===== src/rtl/wide_add_pkg.sv =====
`default_nettype none
// ============================================================================
// Module : wide_add_pkg
// Brief  : Shared types and default sizing for the wide-add sequencer.
// Rev    : 1.0 - initial release
// ============================================================================
package wide_add_pkg;

    localparam int c_default_width = 64;
    localparam int c_default_chunk = 16;

    typedef enum logic [1:0] {
        ST_IDLE = 2'd0,
        ST_RUN  = 2'd1,
        ST_DONE = 2'd2
    } state_e;

    // Counter width that never collapses to zero bits for a single-chunk build.
    function automatic int idx_width(input int n);
        return (n > 1) ? $clog2(n) : 1;
    endfunction

endpackage
`default_nettype wire


===== src/rtl/chunk_adder.sv =====
`default_nettype none
// ============================================================================
// Module : chunk_adder
// Brief  : Combinational CHUNK-bit ripple-carry adder of full-add cells.
// Rev    : 1.0 - initial release
// ============================================================================
module chunk_adder #(
    parameter int CHUNK = 16
) (
    input  logic [CHUNK-1:0] a,
    input  logic [CHUNK-1:0] b,
    input  logic             cin,
    output logic [CHUNK-1:0] sum,
    output logic             cout
);

    logic [CHUNK:0] w_carry;

    assign w_carry[0] = cin;

    for (genvar i = 0; i < CHUNK; i++) begin : g_bit
        assign sum[i]       = a[i] ^ b[i] ^ w_carry[i];
        assign w_carry[i+1] = (a[i] & b[i]) | (w_carry[i] & (a[i] ^ b[i]));
    end

    assign cout = w_carry[CHUNK];

endmodule
`default_nettype wire


===== src/rtl/wide_add_sequencer.sv =====
`default_nettype none
// ============================================================================
// Module : wide_add_sequencer
// Brief  : WIDTH-bit adder time-multiplexed over one CHUNK-bit ripple adder.
// Rev    : 1.0 - initial release
// ============================================================================
module wide_add_sequencer
    import wide_add_pkg::*;
#(
    parameter int WIDTH = c_default_width,
    parameter int CHUNK = c_default_chunk
) (
    input  logic             clk,
    input  logic             rst,
    input  logic             in_valid,
    output logic             in_ready,
    input  logic [WIDTH-1:0] in_a,
    input  logic [WIDTH-1:0] in_b,
    input  logic             in_cin,
    output logic             out_valid,
    input  logic             out_ready,
    output logic [WIDTH-1:0] out_sum,
    output logic             out_cout
);

    localparam int NCHUNK = WIDTH / CHUNK;
    localparam int IDXW   = idx_width(NCHUNK);
    localparam int BASEW  = idx_width(WIDTH);

    localparam logic [1:0] c_st_idle = ST_IDLE;
    localparam logic [1:0] c_st_run  = ST_RUN;
    localparam logic [1:0] c_st_done = ST_DONE;

    logic [1:0]       r_state;
    logic [IDXW-1:0]  r_idx;
    logic [WIDTH-1:0] r_a;
    logic [WIDTH-1:0] r_b;
    logic [WIDTH-1:0] r_sum;
    logic             r_carry;
    logic             r_in_ready;
    logic             r_out_valid;

    logic [BASEW-1:0] w_base;
    logic [CHUNK-1:0] w_chunk_a;
    logic [CHUNK-1:0] w_chunk_b;
    logic [CHUNK-1:0] w_chunk_sum;
    logic             w_chunk_cout;
    logic             w_last;

    assign w_base    = BASEW'(int'(r_idx) * CHUNK);
    assign w_chunk_a = r_a[w_base +: CHUNK];
    assign w_chunk_b = r_b[w_base +: CHUNK];
    assign w_last    = (r_idx == IDXW'(NCHUNK - 1));

    chunk_adder #(
        .CHUNK (CHUNK)
    ) u_chunk_adder (
        .a    (w_chunk_a),
        .b    (w_chunk_b),
        .cin  (r_carry),
        .sum  (w_chunk_sum),
        .cout (w_chunk_cout)
    );

    always_ff @(posedge clk) begin
        if (rst) begin
            r_state     <= c_st_idle;
            r_idx       <= '0;
            r_a         <= '0;
            r_b         <= '0;
            r_sum       <= '0;
            r_carry     <= 1'b0;
            r_in_ready  <= 1'b1;
            r_out_valid <= 1'b0;
        end else begin
            case (r_state)
                c_st_idle: begin
                    if (in_valid) begin
                        r_a        <= in_a;
                        r_b        <= in_b;
                        r_carry    <= in_cin;
                        r_idx      <= '0;
                        r_state    <= c_st_run;
                        r_in_ready <= 1'b0;
                    end
                end
                c_st_run: begin
                    r_sum[w_base +: CHUNK] <= w_chunk_sum;
                    r_carry                <= w_chunk_cout;
                    if (w_last) begin
                        r_state     <= c_st_done;
                        r_out_valid <= 1'b1;
                    end else begin
                        r_idx <= r_idx + IDXW'(1);
                    end
                end
                c_st_done: begin
                    // Result is held untouched until the consumer takes it.
                    if (out_ready) begin
                        r_state     <= c_st_idle;
                        r_out_valid <= 1'b0;
                        r_in_ready  <= 1'b1;
                    end
                end
                default: begin
                    r_state     <= c_st_idle;
                    r_out_valid <= 1'b0;
                    r_in_ready  <= 1'b1;
                end
            endcase
        end
    end

    assign in_ready  = r_in_ready;
    assign out_valid = r_out_valid;
    assign out_sum   = r_sum;
    assign out_cout  = r_carry;

endmodule
`default_nettype wire


===== config.mk =====
export PLATFORM = ihp-sg13g2
export DESIGN_NAME = wide_add_sequencer
export DESIGN_NICKNAME = d
export VERILOG_FILES = /design/src/rtl/wide_add_pkg.sv /design/src/rtl/chunk_adder.sv /design/src/rtl/wide_add_sequencer.sv
export SDC_FILE = /design/constraint.sdc
export NUM_CORES = 1
export LEC_CHECK = 0
export ABC_AREA = 0
export BUFFER_PORTS_ARGS = -buffer_cell sg13g2_buf_4
export CORE_MARGIN = 20
export CORE_UTILIZATION = 58
export DETAILED_ROUTE_END_ITERATION = 10
export PLACE_DENSITY_LB_ADDON = 0.05
export SLEW_MARGIN = 10
export SYNTH_ARGS = -nofsm -noshare
export SYNTH_HDL_FRONTEND = slang
export SYNTH_HIERARCHICAL = 1
export SYNTH_SLANG_ARGS = --single-unit

===== constraint.sdc =====
create_clock -name clk -period 6.89 [get_ports clk]
set_input_delay 0.689 -clock clk [delete_from_list [all_inputs] [get_ports clk]]
set_output_delay 0.689 -clock clk [all_outputs]
set_load 0.02 [all_outputs]

### Yosys cells after proc, flatten, opt, wreduce, memory -nomap -nowiden

Cells that the tools add are included.

| storage, ports and cells | value |
|---|---|
| output and inout port bits | 67 |
| bits in registers | 199 |
| input port bits | 133 |
| bits in read-only memories | 0 |
| memory bits (writable) | 0 |
| logic and storage cells | 127 |
| bits in latches | 0 |
| memories | 0 |

| operators by class | value |
|---|---|
| add/sub/neg operators | 2 |
| bitwise logic cells | 82 |
| magnitude comparators | 0 |
| reduce and logical (&&, ||, !) cells | 8 |
| multiplexer cells | 16 |
| multipliers | 0 |
| shift-type cells | 4 |
| equal/unequal tests | 7 |
| divide/modulo/power cells | 0 |

Operators with widths:

| kind | count |
|---|---|
| variable part select 64 x 7 -> 16 bit | 2 |
| bitwise mux 64 bit | 1 |
| variable shift 16 x 8 -> 64 bit, first input constant | 1 |
| variable part select 16 x 8 -> 64 bit | 1 |
| AND 1 bit | 32 |
| bitwise XOR 1 bit | 32 |
| OR 1 bit | 16 |
| AND reduction 3 bit | 4 |
| 2-to-1 mux 2 bit | 5 |
| inequality test 2 bit, second input constant | 4 |
| negation 6 -> 8 bit | 1 |
| case mux 1 bit (3 select lines) | 2 |
| case mux 2 bit (3 select lines) | 1 |
| 2-to-1 mux 1 bit | 5 |
| == test 2 bit, second input constant | 2 |
| case mux 2 bit (2 select lines) | 1 |
| AND reduction 2 bit | 2 |
| adder 2 x 1 -> 2 bit, second input constant | 1 |
| == test 2 x 1 -> 1 bit, second input constant | 1 |
| zero test 2 bit | 1 |
| NOT 1 bit | 2 |
| case mux 1 bit (2 select lines) | 1 |
| nonzero test 2 bit | 1 |

### Logic depth before layout (Yosys ltp)

Gate-level depths: netlist of the first run.

| depth | value |
|---|---|
| depth in word-level cells | 35 |
| mapped depth | 15 |
| gate-level depth less buffers | 13 |

### Cells and area by module

The synthesis of the first run kept the hierarchy.

Modules (own cells, without submodules):

| module | instances | cells each | sequential area each (um2) | area each (um2) |
|---|---|---|---|---|
| wide_add_sequencer | 1 | 863 | 9,748.8 | 18,753.6 |
| chunk_adder | 1 | 149 | 0.0 | 1,536.6 |

### Worst setup path before layout of the first run

Ideal clock, no wire load.

| path | value |
|---|---|
| path kind | flip-flop to flip-flop |
| start | register r_idx[0] |
| end | register r_sum[14] (netlist: out_sum[14]) |
| path buffers | 2 |
| data required time | 6.772 ns |
| arrival | 2.300 ns |
| clock period less this slack | 2.418 ns |
| cell stages (with the launch flop) | 15 |
| setup time | 0.118 ns |
| slack | 4.472 ns |
| cells stage by stage | dfrbpq_1 > buf_4 > buf_2 > mux4_1 > a22oi_1 > nand3_1 > o21ai_1 > or2_2 > a22oi_1 > o21ai_1 > a221oi_1 > nor4_1 > xnor2_1 > nor2b_1 > mux2_1 |

| between the ends | value |
|---|---|
| elaborated cells between the ends (all ways) | 83 |
| those cells by class | add/sub: 1; shift: 4; mux: 1; bitwise: 77 |

RTL lines:

| element | line | source |
|---|---|---|
| start: declaration | wide_add_sequencer.sv:35 | `logic [IDXW-1:0] r_idx;` |
| start signal: assignment | wide_add_sequencer.sv:94 | `r_idx <= r_idx + IDXW'(1);` |
| variable part select 64 x 7 -> 16 bit (*) | wide_add_sequencer.sv:52 | `assign w_chunk_b = r_b[w_base +: CHUNK];` |
| net w_chunk_b[2] | wide_add_sequencer.sv:45 | `logic [CHUNK-1:0] w_chunk_b;` |
| bitwise XOR 1 bit | chunk_adder.sv:23 | `assign w_carry[i+1] = (a[i] & b[i]) \| (w_carry[i] & (a[i] ^ b[i]));` |
| AND 1 bit | chunk_adder.sv:23 |  |
| OR 1 bit (*) | chunk_adder.sv:23 |  |
| AND 1 bit (*) | chunk_adder.sv:23 |  |
| OR 1 bit (*) | chunk_adder.sv:23 |  |
| AND 1 bit (*) | chunk_adder.sv:23 |  |
| (+15 left out) | n/a |  |
| AND 1 bit (*) | chunk_adder.sv:23 |  |
| OR 1 bit (*) | chunk_adder.sv:23 |  |
| AND 1 bit (*) | chunk_adder.sv:23 |  |
| OR 1 bit (*) | chunk_adder.sv:23 |  |
| bitwise XOR 1 bit (*) | chunk_adder.sv:22 | `assign sum[i] = a[i] ^ b[i] ^ w_carry[i];` |
| net w_chunk_sum[14] | wide_add_sequencer.sv:46 | `logic [CHUNK-1:0] w_chunk_sum;` |
| variable part select 16 x 8 -> 64 bit (*) | wide_add_sequencer.sv:88 | `r_sum[w_base +: CHUNK] <= w_chunk_sum;` |
| bitwise mux 64 bit (*) | wide_add_sequencer.sv:88 |  |
| end signal: indexed assignment | wide_add_sequencer.sv:88 |  |
| end: declaration | wide_add_sequencer.sv:38 | `logic [WIDTH-1:0] r_sum;` |

Mark *: on every way through the listed nets, which the timed path passes. The rest lies on a longest branch.
A chain may end at the register's enable or synchronous reset.

### Final worst setup path of the first run

| path | value |
|---|---|
| start | register r_idx[0] |
| end | register r_sum[30] (netlist: out_sum[30]) |

| between the ends | value |
|---|---|
| elaborated cells between the ends (all ways) | 83 |
| those cells by class | add/sub: 1; shift: 4; mux: 1; bitwise: 77 |

RTL lines:

| element | line | source |
|---|---|---|
| variable part select 64 x 7 -> 16 bit (*) | wide_add_sequencer.sv:51 | `assign w_chunk_a = r_a[w_base +: CHUNK];` |
| net w_chunk_a[3] | wide_add_sequencer.sv:44 | `logic [CHUNK-1:0] w_chunk_a;` |
| bitwise XOR 1 bit | chunk_adder.sv:23 |  |
| AND 1 bit | chunk_adder.sv:23 |  |
| OR 1 bit (*) | chunk_adder.sv:23 |  |
| AND 1 bit (*) | chunk_adder.sv:23 |  |
| OR 1 bit (*) | chunk_adder.sv:23 |  |
| AND 1 bit (*) | chunk_adder.sv:23 |  |
| (+13 left out) | n/a |  |
| AND 1 bit (*) | chunk_adder.sv:23 |  |
| OR 1 bit (*) | chunk_adder.sv:23 |  |
| AND 1 bit (*) | chunk_adder.sv:23 |  |
| OR 1 bit (*) | chunk_adder.sv:23 |  |
| bitwise XOR 1 bit (*) | chunk_adder.sv:22 |  |
| net w_chunk_sum[14] | wide_add_sequencer.sv:46 |  |
| variable part select 16 x 8 -> 64 bit (*) | wide_add_sequencer.sv:88 |  |
| bitwise mux 64 bit (*) | wide_add_sequencer.sv:88 |  |

Marked as above.

==> qor.yml, run 1 <==
worst_setup_path:
  crit_path_start_kind: "flip-flop"
  path_max_fanout: 8
  cp.arrival_ns: 3.56
  max_stage_delay_ns: 0.41
  startpoint: "r_idx[0]"
  path_class: "flip-flop to flip-flop"
  required_ns: 7.14
  crit_slowest_cell: "buf_1"
  worstPathCellList: "buf_1 -> buf_1 -> mux4_1 -> a22oi_1 -> nand3_1 -> o21ai_1 -> or2_2 -> a22oi_1 -> o21ai_1 -> a221oi_1 -> nor4_1 -> xnor2_1 -> nor2b_1 -> mux2_1"
  r2r-start: "r_idx[0]"
  cp-end-kind: "flip-flop"
  crit_buf_inv: 2
  crit_family: "simple AND/OR/NAND/NOR gates"
placed_design:
  dpl-instance-area_um2: 24380
  io_buffer_count: 199
  gp_congestion: 0.5584
  dp_hpwl_um: 32190
  preCtsSetupSlack_ns: 3.620
clocking:
  ctsHoldBuffers: 0
  clockBufferDepth: 3
  cts.sinks: 199
  clk_pin_slew_worst_paths_ns: 0.03
  cts_tree: "built"
  cts_setup_buffers: 0
  clockRootBuffer: "buf_8"
  ctsResizeCount: 0
  cts_inserted_buffers: 49
  cts-htree-levels: 5
  worstSkewPairLatency_ns: 0.38
timing:
  drv_fanout: 1
  hold_violations: 0
  finalMaxSlewViolations: 0
  finalCriticalPeriod_ns: 3.304
  finalSetupTns_ns: 0
  setup_slack_ns: 3.586
  setup_viol: 0
  slew_headroom_pct: 83.89
  finalCritPeriodShare_pct: 47.95
  fmax_mhz: 302.7
  worst_pin_slew_ns: 0.4040
  rsz0062_at_grt: "no"
  clock_skew_ns: 0.01003
detailed_routing:
  drcViolationCount: 0
  wl_metal2_um: 21850
  metal4_length_um: 606
  drt-pass1-iter-count: 4
  wl_metal3_um: 17210
  totalWireLength_um: 39670
  ant_nets: 0
  drt_iter0_markers: 327
  via_per_inst: 5.384
  wl_per_cell_um: 26.60
  route.vias.total: 8027
floorplanning:
  start_util_pct: 59.89
  num_rows: 48
  num_tap_cells: 0
  die_w_um: 227.0
  die_area_um2: 51550
  ioPinCount: 200
  die_h_um: 227.0
  core-area_um2: 33880
global_routing:
  grt_pass1_wl_um: 59540
  grt_pass1_vias: 8549
  overflow: 0
  grt_max_degree: 17
  antenna_found_initial: 0
  grt_use_total_pct: 10.09
final_layout:
  final_util_pct: 76.53
  fin_area_um2: 25930
  area_delta_synth_final_pct: 27.77
  drive_gt1_share_pct: 17.04
  n_antenna_cell: 0
  finalNetCount: 1619
run_status:
  violations: "fanout limit"
  status: "complete, but fails checks"
yosys:
  yosys_warnings: 4
  synthCells: 1012
  yosys-top-cells-area: "dfrbpq_1, mux2_1, nor2b_1"
  ys_seq_elements: 199
  syn_area_per_cell_um2: 20.05
  synth.most_common_cell: "nor2b_1"
  synth_common_cells: "nor2b_1, dfrbpq_1, mux2_1, buf_1, mux4_1"
  ys_seq_area_share_pct: 48.05
  yosys.area.top_type: "dfrbpq_1"
  synth_cell_types: 38
  synth_top_area_share_pct: 48.05
  synth_area_um2: 20290
  yosys_most_used_dff: "dfrbpq_1"
power:
  p_leak_nw: 686.3
  power_density_nw_per_um2: 116.6
  p_total_mw: 3.023
  peakVddDrop_mv: 1.257
min_path:
  min-delay-start: "out_valid"
  hp-class: "flip-flop to flip-flop"
run:
  maxCapViolations: 0
[cell usage in the layout (no fill, tap or decap), types with 2 or more instances in the layout]
cell / instances
nor2b_1: 338
and3_1: 3
inv_1: 17
o21ai_1: 20
or2_1: 7
a21o_1: 3
nor3_1: 6
or3_1: 2
xnor2_1: 24
nor4_1: 7
nand3b_1: 2
nand2b_1: 3
a21oi_1: 15
a22oi_1: 5
nand2_1: 14
buf_1: 101
a221oi_1: 4
mux2_1: 193
buf_16: 16
dfrbpq_1: 199
mux4_1: 32
nand3_1: 14
xor2_1: 7
buf_8: 33
nor2_1: 14
and2_1: 5
tiehi: 199
buf_4: 199
[tightest hold or removal path, stage by stage, from the launching register on]
cell,delay (ns)
dfrbpq_1,0.19
nand2_1,0.04
a21oi_1,0.05
[per-stage QoR]
| stage | instances | hold slack [ns] |
|---|---|---|
| finish | 1491 | 0.3136 |
| global route | 1491 | 0.3439 |
| CTS | 1491 | 0.3145 |
| detailed placement | 1435 | 0.3058 |
| global placement | 1435 | 0.3051 |
| floorplan | 1210 | 0.3356 |
[worst paths after layout]
| check | end | slack (ns) | cells past startpoint |
|---|---|---|---|
| max | out_sum[30] | 3.59 | 14 |
| max reg2reg | out_sum[30] | 3.59 | 14 |
| min | out_valid | 0.31 | 2 |
| min reg2reg | out_valid | 0.31 | 2 |
[cell type report]
type	count	area (um^2)
timing repair buffer	300	3622
clock buffer	49	1504
clock inverter	7	38.10
fill	1434	7953
sequential	199	9749
tie	199	1444
multi-input combinational	727	9515
inverter	10	54.43
[flip-flops by register name, indices dropped and copies added, names as in the netlist]
signal     cells
out_valid      1
in_ready       1
r_state        2
out_sum       64
out_cout       1
r_a           64
r_b           64
r_idx          2
[cell families (layout without fill, tap and decap cells)]
| kind of cell | count (synthesis) | in the layout | synth area share [%] |
|---|---|---|---|
| buffers and inverters | 85 | 366 | 5.026 |
| other | 1 | 199 | 0.03577 |
| muxes | 225 | 225 | 23.27 |
| xor gates and xnor gates | 31 | 31 | 2.218 |
| DFF | 199 | 199 | 48.05 |
| and+or+nand+nor | 424 | 424 | 19.10 |
| AOI/OAI and AO/OA | 47 | 47 | 2.306 |
[power by group]
group	switching (mW)	internal (mW)
Clock	0.347	0.692
Sequential	0.0215	1.63
Combinational	0.137	0.190
Total	0.506	2.52
[metal layers]
layer   vias to the layer above  GRT usage [%]  share of wire, %
Metal5                        -              0                 0
Metal4                        0        0.04282               1.5
Metal3                      110          15.78                43
Metal2                     3540          25.61                55
Metal1                     4377              -                 -
Power figures use the tool's default switching activity.
==> inputs of run 2 (changes only) <==
- CORE_UTILIZATION: 58 -> 57
- clock period: 6.89 -> 3.35 ns (I/O delays scaled with it)
==> run 2 against run 1 <==
- the run still ends with fanout limit unresolved
- sequential share of layout area hardly changed
- core utilization decreased by 2.1 points
- critical path depth is the same
- worst hold slack got worse by 0.12 ns
- maximum frequency grew 12%
- global-route usage rose by 0.12 points
- clock-buffer cell count did not move
- first-iteration DRC count rose by 7.6%
- clock skew fell by 0.0025 ns
- register-to-register slack worse by 3.2 ns
- cell area increased by 0.10%
- total power grew 110%
- largest power group unchanged
==> qor.yml, run 2 (synthesis results as in run 1) <==
detailed_routing:
  metal4_length_um: 816  # +35%
  wl_metal3_um: 17410  # +1.2%
  route.vias.total: 8109  # +1.0%
  via_per_inst: 5.428  # +0.82%
  drt_iter0_markers: 352  # +7.6%
  drt-pass1-iter-count: 4  # unchanged
  drcViolationCount: 0  # unchanged
  wl_per_cell_um: 26.82  # +0.83%
  totalWireLength_um: 40080  # +1.0%
  wl_metal2_um: 21850  # about the same
  ant_nets: 0  # unchanged
timing:
  finalSetupTns_ns: 0  # unchanged
  setup_viol: 0  # unchanged
  hold_ws_ns: 0.1905  # -0.1231 ns
  finalCritPeriodShare_pct: 88.25  # +40 points
  rsz0062_at_grt: "no"
  finalMaxSlewViolations: 0  # unchanged
  clock_skew_ns: 0.007570  # -0.002458 ns
  hold_violations: 0  # unchanged
  fmax_mhz: 338.3  # +12%
  drv_fanout: 1  # unchanged
  worst_pin_slew_ns: 0.3473  # -0.05669 ns
  slew_headroom_pct: 86.15  # +2.3 points
  setup_slack_ns: 0.3937  # -3.193 ns
  finalCriticalPeriod_ns: 2.956  # -0.3474 ns
clocking:
  cts_tree: "built"
  clockBufferDepth: 3  # unchanged
  worstSkewPairLatency_ns: 0.37  # about the same
  ctsHoldBuffers: 0  # unchanged
  cts_setup_buffers: 0  # unchanged
  cts_inserted_buffers: 49  # unchanged
  ctsResizeCount: 0  # unchanged
  clockRootBuffer: "buf_8"
  clk_pin_slew_worst_paths_ns: 0.03  # about the same
  cts.sinks: 199  # unchanged
  cts-htree-levels: 5  # unchanged
placed_design:
  dp_hpwl_um: 32850  # +2.0%
  gp_congestion: 0.5410  # -3.1%
  dpl-instance-area_um2: 24410  # +0.11%
  io_buffer_count: 199  # unchanged
  preCtsSetupSlack_ns: 0.4546  # -3.165 ns
global_routing:
  antenna_found_initial: 0  # unchanged
  grt_max_degree: 17  # unchanged
  grt_pass1_vias: 8651  # +1.2%
  overflow: 0  # unchanged
  grt_use_total_pct: 10.21  # +0.12 points
  grt_pass1_wl_um: 60570  # +1.7%
final_layout:
  n_antenna_cell: 0  # unchanged
  drive_gt1_share_pct: 17.20  # +0.17 points
  final_common_cell: "nor2b_1"
  mostFrequentLayoutCells: "nor2b_1, dfrbpq_1, tiehi, buf_4, mux2_1"
  fin_area_um2: 25950  # +0.10%
  finalNetCount: 1622  # +0.19%
  area_delta_synth_final_pct: 27.91
power:
  p_leak_nw: 749.0  # +9.1%
  peakVddDrop_mv: 3.862  # +210%
  power_density_nw_per_um2: 240.0  # +110%
floorplanning:
  die_area_um2: 52290  # +1.4%
  core-area_um2: 34850  # +2.9%
  start_util_pct: 58.22  # -1.7 points
  die_h_um: 228.7  # +0.72%
  ioPinCount: 200  # unchanged
  num_rows: 49  # +2.1%
  die_w_um: 228.7  # +0.72%
  num_tap_cells: 0  # unchanged
worst_setup_path:
  crit_path_start_kind: "flip-flop"
  cp-end-kind: "flip-flop"
  cp.arrival_ns: 3.21  # -0.35 ns
  crit_family: "simple AND/OR/NAND/NOR gates"
  path_max_fanout: 8  # unchanged
  required_ns: 3.61  # -3.53 ns
  max_stage_delay_ns: 0.38  # -0.03 ns
  path_class: "flip-flop to flip-flop"
  crit_buf_inv: 2  # unchanged
  crit_slowest_cell: "dfrbpq_1"
  worstPathCellList: "buf_2 -> buf_2 -> mux4_1 -> o21ai_1 -> a21oi_1 -> nand3_1 -> and2_1 -> nand2_1 -> o21ai_1 -> a221oi_1 -> nor4_1 -> xnor2_1 -> nor2b_1 -> mux2_1"
run_status:
  violations: "fanout limit"
  status: "complete, but fails checks"
run:
  maxCapViolations: 0  # unchanged
min_path:
  hp-class: "primary input to flip-flop"
==> run 2: power by group <==
part           total, mW  internal [mW]  switching (mW)
clock               2.15           1.42           0.723
combinational      0.671          0.391           0.280
sequential          3.41           3.36          0.0474
==> run 2: path summary, 6_finish.rpt <==
path / endpoint / slack [ns] / depth (start not counted) / from
setup / recovery: out_sum[14] / 0.39 / 14 / r_idx[0]
hold / removal: r_state[1] / 0.19 / 3 / out_ready
setup reg to reg: out_sum[14] / 0.39 / 14 / r_idx[0]
hold reg to reg: out_valid / 0.31 / 2 / out_valid
==> run 2: per-stage QoR <==
| stage | cells | total power [mW] | utilization [%] |
|---|---|---|---|
| final | 1494 | 6.228 | 74.47 |
| after CTS | 1494 | 6.248 | 74.47 |
| after global placement | 1438 | 4.096 | 70.04 |
| after floorplan | 1210 | 3.913 | - |
| after detailed placement | 1438 | 4.106 | 70.04 |
| after global routing | 1494 | 6.400 | 74.47 |
==> run 2: per-layer routing <==
metal / share of wire [%] / vias to the layer above / GRT usage, %
Metal1: - / 4379 / -
Metal4: 2.0 / 0 / 0.06754
Metal5: 0 / - / 0
Metal3: 43 / 133 / 15.74
Metal2: 55 / 3597 / 26.17
==> run 2: final cells by class <==
cell class,instances,area [um^2]
clock buffers,49,1504
inverters,10,54.43
repair buffers,303,3649
clock inverters,7,38.10
multi-input cells,727,9515
fillers,1507,8898
flip-flops and latches,199,9749
tie cells,199,1444
==> run 2: worst register-to-register path: stages, from the launching register on <==
cell,delay (ns)
dfrbpq_1,0.38
buf_2,0.27
buf_2,0.22
mux4_1,0.33
o21ai_1,0.11
a21oi_1,0.19
nand3_1,0.08
and2_1,0.11
nand2_1,0.07
o21ai_1,0.17
a221oi_1,0.14
nor4_1,0.29
xnor2_1,0.16
nor2b_1,0.19
mux2_1,0.13
==> inputs of run 3 (changes only) <==
- BUFFER_PORTS_ARGS: -buffer_cell sg13g2_buf_4 -> unset
- CORE_UTILIZATION: 57 -> 58
- DONT_BUFFER_PORTS: unset -> 1
- SYNTH_HIERARCHICAL: 1 -> unset
==> run 3 against run 2 <==
- the run still ends with fanout limit unresolved
- global-route usage is 0.45 points higher
- first-iteration DRC count grew 8.0%
- critical path depth decreased by 2
- worst hold slack worse by 0.16 ns
- via count shrank 4.4%
- die area fell by 9.5%
- non-clock buffer count is 219 lower
- sequential share of layout area increased by 8.5 points
- critical endpoint is now out_sum[38]
==> qor.yml, run 3 <==
worst_setup_path:
  crit_slowest_cell: "buf_1"
  worstPathCellList: "buf_1 -> buf_2 -> mux4_1 -> a21oi_1 -> or3_1 -> a221oi_1 -> o21ai_1 -> a21o_1 -> o21ai_1 -> xnor2_1 -> nor2_1 -> nor3_2"
  cpMostUsedCell: "o21ai_1"
  path_max_fanout: 8  # unchanged
  max_stage_delay_ns: 0.30  # -0.08 ns
  path_class: "flip-flop to flip-flop"
  reg2reg_depth: 12  # -2
  required_ns: 3.60  # about the same
  crit_path_start_kind: "flip-flop"
  r2r-start: "r_idx[0]"
  timing.rr.end: "out_sum[38]"
  cp-end-kind: "flip-flop"
  cp.arrival_ns: 2.77  # -0.44 ns
  rrSetupSlack_ns: 0.83  # +0.43 ns
final_layout:
  area_delta_synth_final_pct: 15.73
  final_common_cell: "nand2_1"
  n_fill_cell: 1453  # -3.6%
  n_antenna_cell: 0  # unchanged
  regArea_um2: 9749  # unchanged
  drive_gt1_share_pct: 5.350  # -12 points
  mostFrequentLayoutCells: "nand2_1, dfrbpq_1, tiehi, a21oi_1, buf_1"
  finalNetCount: 1455  # -10%
  multiInputGateArea_um2: 7633  # -20%
yosys:
  ys_seq_elements: 199  # unchanged
  synth_area_um2: 18270  # -10%
  synth_common_cells: "nand2_1, dfrbpq_1, a21oi_1, buf_1, nor2_1"
  syn_area_per_cell_um2: 17.16  # -14%
  yosys_most_used_dff: "dfrbpq_1"
  ys_seq_area_share_pct: 53.36  # +5.3 points
  synth_top_area_share_pct: 53.36  # +5.3 points
  yosys.area.top_type: "dfrbpq_1"
  yosys-top-cells-area: "dfrbpq_1, nand2_1, a21oi_1"
  synthCells: 1065  # +5.2%
  synth.most_common_cell: "nand2_1"
  synth_cell_types: 37  # -2.6%
  yosys_warnings: 1  # -3
clocking:
  clk_pin_slew_worst_paths_ns: 0.03  # about the same
  cts-htree-levels: 5  # unchanged
  worstSkewPairLatency_ns: 0.39  # +0.02 ns
  cts_setup_buffers: 0  # unchanged
  clockBufferDepth: 3  # unchanged
  ctsResizeCount: 0  # unchanged
  cts_tree: "built"
  cts.sinks: 199  # unchanged
  clockRootBuffer: "buf_8"
  cts_inserted_buffers: 49  # unchanged
floorplanning:
  ioPinCount: 200  # unchanged
  start_util_pct: 59.33  # +1.1 points
  die_w_um: 217.5  # -4.9%
  num_tap_cells: 0  # unchanged
  die_h_um: 217.5  # -4.9%
  die_area_um2: 47300  # -9.5%
  num_rows: 46  # -6.1%
  core-area_um2: 30800  # -12%
run_status:
  status: "complete, but fails checks"
  violations: "fanout limit"
power:
  switching_share_pct: 16.90  # +0.038 points
  pwr-share-comb_pct: 6.6  # -4.2 points
  clkPwrFrac_pct: 36.0  # +1.5 points
  p_int_mw: 4.929  # -4.8%
  p_seq_share_pct: 57.3  # +2.5 points
  peakVddDrop_mv: 6.754  # +75%
  power_density_nw_per_um2: 280.6  # +17%
  p_sw_mw: 1.003  # -4.5%
  p_leak_nw: 711.2  # -5.0%
timing:
  slew_headroom_pct: 72.69  # -13 points
  hold_violations: 0  # unchanged
  finalCriticalPeriod_ns: 2.524  # -0.4324 ns
  setup_viol: 0  # unchanged
  hold_ws_ns: 0.03246  # -0.1580 ns
  clock_skew_ns: 0.02424  # +0.01667 ns
  worst_pin_slew_ns: 0.6848  # +0.3375 ns
  finalSetupTns_ns: 0  # unchanged
  finalMaxSlewViolations: 0  # unchanged
  fmax_mhz: 396.2  # +17%
  finalCritPeriodShare_pct: 75.34  # -13 points
  drv_fanout: 1  # unchanged
  rsz0062_at_grt: "no"
placed_design:
  gp_congestion: 0.5593  # +3.4%
  dp_hpwl_um: 29960  # -8.8%
  io_buffer_count: 0  # -100%
run:
  maxCapViolations: 0  # unchanged
detailed_routing:
  wl_per_cell_um: 28.65  # +6.8%
  totalWireLength_um: 38020  # -5.1%
  via_per_inst: 5.843  # +7.7%
  drt-pass1-iter-count: 4  # unchanged
  route.vias.total: 7754  # -4.4%
  drcViolationCount: 0  # unchanged
  drt_iter0_markers: 380  # +8.0%
  ant_nets: 0  # unchanged
min_path:
  min-delay-start: "rst"
  hp-class: "primary input to flip-flop"
  hold-path-cell-count: 1  # -2
  hold_end: "out_valid"
global_routing:
  gr-max-usage-layer: "Metal2"
  antenna_found_initial: 0  # unchanged
  grt_max_degree: 192  # +175
  gr-usage-metal2_pct: 26.95  # +0.78 points
  grtUsagemetal3_pct: 16.76  # +1.0 points
  grt_pass1_vias: 8113  # -6.2%
  grt_use_total_pct: 10.66  # +0.45 points
  grt_pass1_wl_um: 58010  # -4.2%
  overflow: 0  # unchanged
  grt.metal4_usage_pct: 0.1021  # +0.035 points
-- run 3: cell types whose count changed after synthesis, sizes merged, moves of 3 or more --
cell and change:
and2 +3, a21o +6, nand2b +7, nor2 +37, nor3 +11, inv +4, a21oi +170, o21ai +7
nand3 -9, nand2 +342, mux2 -183, or2 +3, nor4 -3, nor2b -338
-- run 3: how the worst max path moves through the flow --
stage / from / end / cells after the start / slack, ns
finish: r_idx[0] / out_sum[38] / 12 / 0.83
global route: r_idx[0] / out_sum[38] / 12 / 0.69
CTS: r_idx[0] / out_sum[38] / 12 / 0.84
detailed placement: r_idx[0] / out_sum[38] / 12 / 0.83
global placement: r_idx[0] / out_sum[31] / 12 / 0.91
floorplan: r_idx[0] / out_sum[15] / 12 / 1.52
-- run 3: timing repair --
| item | CTS | global route |
|---|---|---|
| hold buffers | 0 | 8 |
| endpoints found under the hold margin | 0 | 8 |
| setup endpoints to repair | 0 | 0 |
-- run 3: final cells by class --
cell class | count | area share [%]
clock buffer | 49 | 7.113
multi-input combinational | 775 | 36.10
timing repair buffer | 84 | 3.312
tie | 199 | 6.830
sequential | 199 | 46.10
clock inverter | 7 | 0.1802
inverter | 14 | 0.3604
-- run 3: power groups by stage --
stage	registers (mW)	logic, mW	clock network [mW]
floorplan	3.41	0.323	0
global placement	3.43	0.377	0
detailed placement	3.43	0.383	0
CTS	3.40	0.385	2.16
global route	3.41	0.442	2.26
finish	3.40	0.394	2.14
-- run 3: metal layers --
layer	wire [um]	up-vias	share of wire, %
Metal1	-	4077	-
Metal2	20570	3580	54
Metal3	16780	94	44
Metal4	654	3	1.7
Metal5	13	-	0.034
-- run 3: logic make-up after synthesis --
| logic type | share of synthesized area [%] |
|---|---|
| AND/OR/NAND/NOR | 20.19 |
| AO/OA/AOI/OAI | 11.92 |
| flip-flops | 53.36 |
| buffers and inverters | 4.826 |
| multiplexers | 7.289 |
| XOR/XNOR | 2.383 |
| other | 0.03972 |
-- run 3: through the flow --
stage	cells	util [%]	setup WS [ns]	area, um^2	power [mW]
2_1_floorplan	1263	-	1.521	19710	3.733
3_3_place_gp	1263	63.23	0.9123	19470	3.805
3_5_place_dp	1263	63.23	0.8271	19470	3.814
4_1_cts	1319	68.23	0.8396	21010	5.947
5_1_grt	1327	68.66	0.6938	21150	6.113
6_report	1327	68.66	0.8261	21150	5.932
-- run 3: worst max-delay path, delay by kind of cell, from the launching register on --
kind / cells / cell delay [ns]
AO/OA/AOI/OAI: 5 / 0.67
buffers and inverters: 2 / 0.58
AND/OR/NAND/NOR: 3 / 0.37
flip-flops: 1 / 0.29
multiplexers: 1 / 0.25
XOR/XNOR: 1 / 0.25
